### src/rtl/riscv_32i_defs_pkg.sv
// Shared RV32I type definitions, plus the EX/MEM stage state and payload types.
package riscv_32i_defs_pkg;

  typedef logic [31:0] word_t;
  typedef logic [4:0]  reg_addr_t;

  typedef enum logic [1:0] {
    StEmpty = 2'd0,
    StOne   = 2'd1,
    StFull  = 2'd2
  } ex_mem_state_e;

  // 39-bit entry carried through the EX/MEM skid buffer.
  typedef struct packed {
    word_t     result;
    logic      zero;
    reg_addr_t rd;
    logic      reg_write;
  } ex_mem_payload_t;

endpackage

### src/rtl/ex_mem_stage.sv
// EX/MEM pipeline stage: 2-entry skid buffer (head + skid register) with flush,
// registered in_ready, and x0 write suppression at capture.
module ex_mem_stage
  import riscv_32i_defs_pkg::*;
(
  input  logic      clk,
  input  logic      rst_n,
  input  logic      flush,
  input  logic      in_valid,
  output logic      in_ready,
  input  word_t     in_result,
  input  logic      in_zero,
  input  reg_addr_t in_rd,
  input  logic      in_reg_write,
  output logic      out_valid,
  input  logic      out_ready,
  output word_t     out_result,
  output logic      out_zero,
  output reg_addr_t out_rd,
  output logic      out_reg_write,
  output logic [1:0] occupancy
);

  ex_mem_state_e   r_state, w_state_next;
  ex_mem_payload_t r_main, r_skid;
  ex_mem_payload_t w_main_next, w_skid_next, w_in_payload;
  logic            w_in_fire, w_out_fire;

  // in_ready depends only on the state register, so out_ready never reaches it.
  assign in_ready   = (r_state != StFull);
  assign out_valid  = (r_state != StEmpty);
  assign w_in_fire  = in_valid & in_ready;
  assign w_out_fire = out_valid & out_ready;

  always_comb begin
    w_in_payload.result    = in_result;
    w_in_payload.zero      = in_zero;
    w_in_payload.rd        = in_rd;
    w_in_payload.reg_write = in_reg_write & (in_rd != '0);
  end

  always_comb begin
    w_state_next = r_state;
    w_main_next  = r_main;
    w_skid_next  = r_skid;
    if (flush) begin
      w_state_next = StEmpty;
      w_main_next  = '0;
      w_skid_next  = '0;
    end else begin
      case (r_state)
        StEmpty: begin
          if (w_in_fire) begin
            w_state_next = StOne;
            w_main_next  = w_in_payload;
          end
        end
        StOne: begin
          if (w_in_fire && w_out_fire) begin
            w_main_next = w_in_payload;
          end else if (w_in_fire) begin
            w_state_next = StFull;
            w_skid_next  = w_in_payload;
          end else if (w_out_fire) begin
            w_state_next = StEmpty;
          end
        end
        StFull: begin
          if (w_out_fire) begin
            w_state_next = StOne;
            w_main_next  = r_skid;
          end
        end
        default: w_state_next = StEmpty;
      endcase
    end
  end

  always_ff @(posedge clk or negedge rst_n) begin
    if (!rst_n) begin
      r_state <= StEmpty;
      r_main  <= '0;
      r_skid  <= '0;
    end else begin
      r_state <= w_state_next;
      r_main  <= w_main_next;
      r_skid  <= w_skid_next;
    end
  end

  always_comb begin
    occupancy = 2'd0;
    case (r_state)
      StOne:   occupancy = 2'd1;
      StFull:  occupancy = 2'd2;
      default: occupancy = 2'd0;
    endcase
  end

  assign out_result    = r_main.result;
  assign out_zero      = r_main.zero;
  assign out_rd        = r_main.rd;
  assign out_reg_write = r_main.reg_write;

endmodule

### config.mk
export PLATFORM = asap7
export DESIGN_NAME = ex_mem_stage
export DESIGN_NICKNAME = d
export VERILOG_FILES = /design/src/rtl/riscv_32i_defs_pkg.sv /design/src/rtl/ex_mem_stage.sv
export SDC_FILE = /design/constraint.sdc
export NUM_CORES = 1
export LEC_CHECK = 0
export ABC_AREA = 1
export BUFFER_PORTS_ARGS = -buffer_cell BUFx2_ASAP7_75t_R
export CAP_MARGIN = 20
export CORE_MARGIN = 1
export CORE_UTILIZATION = 53
export CORNER = TC
export CTS_CLUSTER_DIAMETER = 25
export DETAILED_ROUTE_END_ITERATION = 16
export PLACE_DENSITY = 0.84
export SETUP_SLACK_MARGIN = 10.0
export SLEW_MARGIN = 20
export SYNTH_ARGS = -nofsm -noshare
export SYNTH_HDL_FRONTEND = slang
export SYNTH_SLANG_ARGS = --single-unit
### constraint.sdc
# times in ps, capacitances in fF
create_clock -name clk -period 270 [get_ports clk]
set_clock_uncertainty 15 [all_clocks]
set_input_delay 54 -clock clk [delete_from_list [all_inputs] [get_ports clk]]
set_output_delay 54 -clock clk [all_outputs]
set_load 5 [all_outputs]
==> run_results.csv, run 1 <==
group,metric,value,unit
detailed_routing,m2Wirelength,500,um
synth,yosysTopAreaCellShare,40.7,%
synth,yosysTopAreaCell,"DFFASRHQNx1",
clock_network,clock_sink_count,80,
synth,syn_inst,541,
setup_path,criticalPathCategory,"flip-flop to flip-flop",
placement,placed_cell_area,86.4,um2
setup_path,cp_max_fo,11,
clock_network,clk_path_buf_depth,2,
setup_path,cp_common_cell,"BUFx3",
placement,io_buffers,86,
detailed_routing,drc,0,
sta,worst_pin_slew,138,ps
synth,yosysUniqueCellTypes,22,
synth,synth_warnings,1,
setup_path,slowest_stage,"DFFASRHQNx1",
outcome,violations,"setup timing",
sta,relSlewSlack,56.8,%
detailed_routing,antenna_left,0,
synth,avgSynthCellArea,0.138,um2
layout,area_delta_synth_final,33.2,%
floorplan,die_w,13.9,um
synth,synthesis.area,74.6,um2
placement,gp_congestion,0.580,
layout,final_util,72.3,%
layout,final_nets,831,
sta,hold_slack,8.93,ps
layout,diodes,0,
setup_path,crit_chain,"BUFx3, INVx3, BUFx3, NOR2x1, OAI21x1, BUFx6f, BUFx12f, NAND3x1, NAND2x2",
sta,fin_crit,290,ps
detailed_routing,num_vias,5446,
pwr,ir_worst_vdd,0.00451,V
outcome,status,"finished, violations left",
detailed_routing,totalWireLength,1640,um
floorplan,rows,43,
sta,slew_violations,0,
floorplan,io-pin-count,87,
floorplan,die_h,13.9,um
sta,fmax,3.45,GHz
floorplan,core,137,um2
pwr,power.leakage,76.2,nW
detailed_routing,viasPerCell,6.22,
setup_path,crit_family,"buffers and inverters",
layout,drive_gt1_share,33.9,%
sta,period_share,107,%
sta,setup-tns-final,-818,ps
synth,synth.area.top_cells,"DFFASRHQNx1, NAND2x1, NAND3x1",
clock_network,cts_tree,"built",
detailed_routing,first_pass_iters,4,
pwr,finalPower,0.925,mW
detailed_routing,top_layer_used,"M5",
floorplan,initial_core_util,54.3,%
placement,dp_hpwl,1010,um
global_route,grt_overflow,0,
worst_hold_path,hold_class,"input port to flip-flop",
setup_path,crit_arrival,320,ps
clock_network,cts_htree_levels,3,
setup_path,slowest_delay,66,ps
detailed_routing,wl_m3,874,um
setup_path,end_kind,"flip-flop",
synth,synth-seq-cells,80,
global_route,grt_pass1_wl,2530,um
setup_path,required,301,ps
clock_network,clkTransAtPathRegs,26,ps
clock_network,cts-buffers-inserted,9,
pwr,p_per_area,9310,mW/mm2
clock_network,root_buffer,"BUFx4",
sta,rsz0062_at_grt,"true",
layout,fin_area,99.3,um2
clock_network,clock_latency,64,ps
sta,setup_violations,73,
floorplan,dieArea,192,um2
global_route,grt_max_degree,81,
global_route,grt_pass1_vias,5283,
sta,hold_viol_final,0,
synth,ys_seq_area_share,40.7,%
detailed_routing,wl_per_cell,1.87,um
setup_path,critPathBufInv,5,
detailed_routing,drt_iter0_drc,80,
job,max-cap-violations,0,
sta,setup_slack,-19.6,ps
detailed_routing,wl_m4,200,um
global_route,grtUsageTotal,10.3,%
setup_path,critPathLaunchType,"flip-flop",
## report_power, final
part           switching, mW  total, mW  internal (mW)  leakage (nW)
Combinational          0.250      0.415          0.164          61.9
Clock                  0.117      0.224          0.106          2.08
Sequential            0.0137      0.286          0.273          12.1
## path summary, 6_finish.rpt
path	start	end	slack, ps	cells after the start
max	r_state[1]	out_result[8]	-20	9
min	in_result[13]	r_skid[20]	9	4
max reg2reg	r_state[1]	out_result[8]	-20	9
min reg2reg	r_skid[33]	r_skid[33]	40	1
max in group asynchronous	rst_n	out_result[0]	182	3
min in group asynchronous	rst_n	r_skid[25]	15	3
## cell usage in the layout (no fill, tap or decap)
master and n:
NOR2x1 4, INVx3 4, BUFx2 121, NAND2x2 44, BUFx10 2, INVx1 122
BUFx8 1, BUFx4 9, OA21x2 1, NAND3x1 35, AOI21x1 41, OA211x2 1
NAND3x2 5, OR3x2 1, BUFx12f 15, BUFx4f 1, DFFASRHQNx1 80, BUFx3 27
BUFx16f 1, NOR3x1 1, TIEHIx1 80, INVx2 3, XOR2x2 1, NAND2x1 115
OAI22x1 40, NOR2x2 4, BUFx6f 27, OAI21x1 4
## Yosys cell counts
cell type	number
BUFx2	18
OA211x2	1
OA21x2	1
BUFx6f	3
NOR2x2	1
AOI21x1	41
BUFx4f	2
OAI22x1	40
INVx2	3
NAND2x1	119
NAND2x2	40
NOR3x1	1
INVx1	124
TIEHIx1	1
BUFx3	11
NOR2x1	7
DFFASRHQNx1	80
XOR2x2	1
BUFx12f	2
NAND3x1	40
OAI21x1	4
OR3x1	1
## metrics by stage
stage / instances / setup WS, ps
detailed placement: 780 / 2.17
finish: 876 / -19.6
floorplan: 620 / -3.00
global route: 876 / -24.8
CTS: 862 / -12.4
global placement: 780 / 6.74
## flip-flops by register name, summed over array words and instances (netlist names)
signal / flops
out_result: 32
out_rd: 5
r_state: 2
r_skid: 39
out_reg_write: 1
out_zero: 1
## final cells by class
class,instances,area [um2]
fill,571,38.0
clock buffer,12,1.50
multi-input combinational,297,36.2
inverter,127,5.66
timing repair buffer,192,19.5
tap,86,2.51
sequential,80,30.3
tie,80,3.50
clock inverter,2,0.146
## worst reg2reg max path, stage by stage, from the launching register on
cell and delay, ps:
DFFASRHQNx1 66, BUFx3 28, INVx3 11, BUFx3 18
NOR2x1 11, OAI21x1 30, BUFx6f 33, BUFx12f 25
NAND3x1 20, NAND2x2 15
## per-layer routing
metal	up-vias	track usage, %
M1	2037	-
M2	2944	21.9
M3	397	22.2
M4	68	2.56
M5	0	3.47
M6	0	0
M7	-	0
## kinds of logic after synthesis
group	share of synthesized area [%]
buf+inv	12.2
flops	40.7
compound gates	15.2
simple gates	31.7
xor+xnor	0.215
other cells	0.0587
## repair_timing
action | 4_1_cts | 5_1_grt
cloned | 11 | 5
pin swaps | 24 | 11
hold endpoints to repair | 38 | 5
setup buffers | 19 | 8
hold buffers | 38 | 1
setup endpoints to repair | 44 | 83
gates resized for setup | 71 | 25
Power figures use the tool's default switching activity.
==> inputs of run 2 (changes only) <==
--- a/config.mk
+++ b/config.mk
@@ -8,8 +8,10 @@
 export ABC_AREA = 1
 export BUFFER_PORTS_ARGS = -buffer_cell BUFx2_ASAP7_75t_R
 export CAP_MARGIN = 20
+export CELL_PAD_IN_SITES_DETAIL_PLACEMENT = 0
+export CELL_PAD_IN_SITES_GLOBAL_PLACEMENT = 1
 export CORE_MARGIN = 1
-export CORE_UTILIZATION = 53
+export CORE_UTILIZATION = 42
 export CORNER = TC
 export CTS_CLUSTER_DIAMETER = 25
 export DETAILED_ROUTE_END_ITERATION = 16
==> run_results.csv, run 2 (synthesis gave the netlist of run 1 again) <==
group,metric,value,unit
sta,relSlewSlack,55.0,%
layout,multi_input_area,39.0,um2
setup_path,reg2reg_to,"out_result[24]",
global_route,grt_max_degree,81,
placement,dp_hpwl,1050,um
clock_network,cts-buffers-inserted,9,
clock_network,clock_latency,65,ps
setup_path,critPathLaunchType,"flip-flop",
setup_path,criticalPathCategory,"flip-flop to flip-flop",
pwr,power.leakage,76.1,nW
worst_hold_path,hold_class,"input port to flip-flop",
setup_path,crit_arrival,325,ps
sta,fmax,3.41,GHz
outcome,violations,"setup timing",
layout,layout_common_cells,"INVx1, BUFx2, NAND2x1, DFFASRHQNx1, TIEHIx1",
setup_path,rrSetupSlack,-24,ps
pwr,finalPower,0.944,mW
layout,final_util,57.9,%
worst_hold_path,hp-start,"in_result[27]",
outcome,status,"finished, violations left",
layout,regArea,30.3,um2
layout,area_delta_synth_final,36.5,%
pwr,p_per_area,9270,mW/mm2
job,max-cap-violations,0,
floorplan,dieArea,235,um2
detailed_routing,antenna_left,0,
layout,top_register,"r_skid",
pwr,ir_worst_vdd,0.00256,V
setup_path,reg2reg_depth,9,
global_route,grt_pass1_wl,2430,um
sta,setup_violations,43,
floorplan,die_w,15.3,um
setup_path,worstSetupEndpoint,"out_result[24]",
detailed_routing,first_pass_iters,4,
setup_path,cp_max_fo,5,
setup_path,required,301,ps
sta,worst_pin_slew,144,ps
setup_path,rr_startpoint,"r_state[1]",
floorplan,core,176,um2
floorplan,die_h,15.3,um
detailed_routing,wl_per_cell,1.73,um
sta,period_share,109,%
floorplan,initial_core_util,42.4,%
global_route,grt_pass1_vias,5011,
detailed_routing,totalWireLength,1520,um
clock_network,clock_sink_count,80,
sta,slew_violations,0,
layout,final_nets,824,
detailed_routing,drc,0,
floorplan,rows,49,
layout,fillers,889,
sta,rsz0062_at_grt,"true",
sta,fin_crit,294,ps
floorplan,io-pin-count,87,
layout,diodes,0,
sta,hold_viol_final,0,
clock_network,cts_htree_levels,3,
clock_network,clk_path_buf_depth,2,
placement,gp_congestion,0.565,
placement,io_buffers,86,
detailed_routing,num_vias,5136,
setup_path,startpoint,"r_state[1]",
layout,largest_reg_flops,39,
layout,layout_commonest_cell,"INVx1",
global_route,grt_overflow,0,
global_route,grtUsageTotal,8.29,%
detailed_routing,viasPerCell,5.82,
clock_network,root_buffer,"BUFx4",
detailed_routing,drt_iter0_drc,87,
sta,setup_slack,-23.7,ps
clock_network,clkTransAtPathRegs,26,ps
layout,drive_gt1_share,36.6,%
clock_network,cts_tree,"built",
setup_path,end_kind,"flip-flop",
-- run 2: cell count changes in the layout (fill, tap and decap cells not counted), sizes merged --
cell	before	now
BUF	204	198
-- run 2: routing by layer --
layer	vias up	routed length (um)	track usage [%]
M1	2006	-	-
M2	2835	567	18.1
M3	237	771	16.9
M4	58	125	2.57
M5	0	60	3.04
M6	0	0	0
M7	-	0	0
-- run 2: stage by stage --
stage	instance area (um2)	setup WS, ps	cells	setup TNS [ps]	hold slack, ps
after detailed placement	88.2	-0.803	802	-0.803	40.7
after CTS	98.7	-22.2	878	-694	3.21
after global routing	102	-32.5	882	-1163	4.13
final	102	-23.7	882	-767	7.67
after global placement	88.2	5.19	802	0	40.2
after floorplan	78.5	-3.00	620	-60.0	17.8
-- run 2: how the worst min path moves through the flow --
stage	end	slack [ps]	depth (start not counted)
global route	r_skid[33]	4	4
global placement	r_skid[6]	40	1
detailed placement	r_skid[34]	41	1
finish	r_skid[34]	8	4
floorplan	out_rd[0]	18	0
CTS	r_skid[31]	3	2
-- run 2: cell type report --
cell class / instances / area share, %
Tie cell: 80 / 3.44
Multi-Input combinational cell: 297 / 38.4
Timing Repair Buffer: 185 / 18.3
Tap cell: 98 / 2.81
Inverter: 127 / 5.57
Sequential cell: 80 / 29.8
Clock inverter: 2 / 0.143
Clock buffer: 13 / 1.59
-- run 2: repair_timing --
item                                   CTS  global route
cloned                                   6             2
setup endpoints to repair               44            83
setup buffers                           17             3
hold buffers                            38             1
endpoints found under the hold margin   38             5
pin swaps                               18            26
gates resized for setup                 57            38
-- run 2: power by group --
group	switching [mW]	internal, mW
sequential	0.0138	0.273
clock	0.119	0.112
combinational	0.261	0.165
-- run 2: critical path, cell delays in order, from the launching register on --
cell and delay (ps):
DFFASRHQNx1 72, BUFx3 31, BUFx6f 19, NAND3x2 13, OAI21x1 18, NAND2x2 30
BUFx6f 28, BUFx12f 20, NAND2x2 10, NAND2x1 11
==> inputs of run 3 (changes only) <==
--- a/config.mk
+++ b/config.mk
@@ -16,6 +16,7 @@
 export CTS_CLUSTER_DIAMETER = 25
 export DETAILED_ROUTE_END_ITERATION = 16
 export PLACE_DENSITY = 0.84
+export RECOVER_POWER = 50
 export SETUP_SLACK_MARGIN = 10.0
 export SLEW_MARGIN = 20
 export SYNTH_ARGS = -nofsm -noshare
==> run_results.csv, run 3 (synthesis gave the netlist of run 1 again) <==
group,metric,value,unit
layout,final_nets,824,
floorplan,core,176,um2
outcome,violations,"slew limit, setup timing",
clock_network,cts_htree_levels,3,
global_route,grt_pass1_wl,2430,um
clock_network,clock_sink_count,80,
pwr,intPower,0.549,mW
setup_path,required,301,ps
detailed_routing,drt_iter0_drc,87,
placement,dp_hpwl,1050,um
layout,top_register,"r_skid",
floorplan,die_w,15.3,um
sta,setup_violations,43,
layout,multi_input_area,39.0,um2
pwr,clkPwrFrac,24.5,%
placement,dp.cells,802,
worst_hold_path,hold_class,"input port to flip-flop",
setup_path,crit_arrival,325,ps
global_route,grtUsageTotal,8.29,%
placement,gp_congestion,0.565,
setup_path,crit_chain,"BUFx3, BUFx6f, NAND3x2, OAI21x1, NAND2x2, BUFx6f, BUFx12f, NAND2x2, NAND2x1",
detailed_routing,first_pass_iters,4,
sta,worst_pin_slew,364,ps
detailed_routing,viasPerCell,5.82,
layout,layout_common_cells,"INVx1, BUFx2, NAND2x1, DFFASRHQNx1, TIEHIx1",
detailed_routing,drc,0,
outcome,status,"finished, violations left",
global_route,grt_pass1_vias,5011,
floorplan,die_h,15.3,um
detailed_routing,num_vias,5136,
setup_path,cp_max_fo,5,
layout,final_util,57.9,%
detailed_routing,totalWireLength,1520,um
layout,fin_cells,882,
layout,regArea,30.3,um2
clock_network,clk_path_buf_depth,2,
floorplan,dieArea,235,um2
floorplan,io-pin-count,87,
setup_path,criticalPathCategory,"flip-flop to flip-flop",
pwr,combPwrFrac,45.1,%
sta,hold_viol_final,0,
job,max-cap-violations,0,
layout,drive_gt1_share,36.6,%
layout,largest_reg_flops,39,
pwr,ir_worst_vdd,0.00256,V
setup_path,crit_family,"buffers and inverters",
setup_path,slowest_delay,72,ps
clock_network,cts_tree,"built",
floorplan,rows,49,
layout,area_delta_synth_final,36.4,%
global_route,grt_max_degree,81,
setup_path,critPathBufInv,4,
setup_path,slowest_stage,"DFFASRHQNx1",
detailed_routing,wl_per_cell,1.73,um
sta,setup_slack,-23.7,ps
layout,fillers,888,
sta,slew_violations,81,
sta,rsz0062_at_grt,"true",
pwr,power_switching,0.394,mW
placement,post-place-ws,-0.803,ps
detailed_routing,antenna_left,0,
pwr,power.leakage,76.0,nW
clock_network,cts-buffers-inserted,9,
setup_path,end_kind,"flip-flop",
pwr,p_per_area,9280,mW/mm2
sta,period_share,109,%
pwr,swShare,41.8,%
global_route,grt_overflow,0,
clock_network,clock_latency,65,ps
setup_path,critPathLaunchType,"flip-flop",
clock_network,root_buffer,"BUFx4",
layout,diodes,0,
sta,fin_crit,294,ps
pwr,seq_power_share,30.4,%
sta,relSlewSlack,-13.8,%
floorplan,initial_core_util,42.4,%
clock_network,clkTransAtPathRegs,26,ps
sta,fmax,3.41,GHz
placement,io_buffers,86,
-- run 3: changes by cell type in the layout (fill, tap and decap cells not counted) --
cell    delta
BUFx2      +1
BUFx6f     -1
-- run 3: final timing paths --
| kind | start | endpoint | slack [ps] | cells after the start |
|---|---|---|---|---|
| worst max-delay path | r_state[1] | out_result[24] | -24 | 9 |
| worst min-delay path | in_result[27] | r_skid[34] | 8 | 4 |
| worst max register to register | r_state[1] | out_result[24] | -24 | 9 |
| worst min register to register | r_skid[34] | r_skid[34] | 39 | 1 |
| max in group asynchronous | rst_n | r_skid[19] | 92 | 3 |
| min in group asynchronous | rst_n | r_skid[31] | 84 | 3 |
-- run 3: tightest hold or removal path, stage by stage --
cell     delay (ps)
BUFx2            15
BUFx2            19
INVx1             9
OAI22x1           8
-- run 3: stage by stage --
step                      area [um2]  power, mW  hold slack, ps  setup TNS, ps
after floorplan                 78.5      0.549            17.8          -60.0
after global placement          88.2      0.628            40.2              0
after detailed placement        88.2      0.631            40.7         -0.803
after CTS                       98.7      0.931            3.21           -694
after global routing             102      0.978            4.13          -1163
final                            102      0.943            7.67           -767
-- run 3: timing repair --
item	CTS	global route
setup buffers	17	3
endpoints found under the hold margin	38	5
gates cloned	6	2
setup endpoints to repair	44	83
gates resized for setup	57	38
pin swaps	18	26
hold buffers	38	1
-- run 3: final cells by class --
class	count	area share, %
clock buffers	13	1.59
tie cells	80	3.44
repair buffers	185	18.2
multi-input cells	297	38.4
inverters	127	5.58
flip-flops and latches	80	29.8
well taps	98	2.81
clock inverters	2	0.143
-- run 3: metal layers --
layer  routed length, um  part of all wire (%)  GRT usage (%)
M5                    60                   3.9           3.04
M2                   567                    37           18.1
M4                   125                   8.2           2.57
M7                     0                     0              0
M3                   771                    51           16.9
M6                     0                     0              0
-- run 3: power by group through the flow --
stage                     sequential, mW  combinational (mW)  clock (mW)
after global routing               0.288               0.444       0.245
after floorplan                    0.293               0.256           0
after CTS                          0.287               0.410       0.234
after global placement             0.294               0.334           0
after detailed placement           0.294               0.337           0
final                              0.287               0.425       0.231
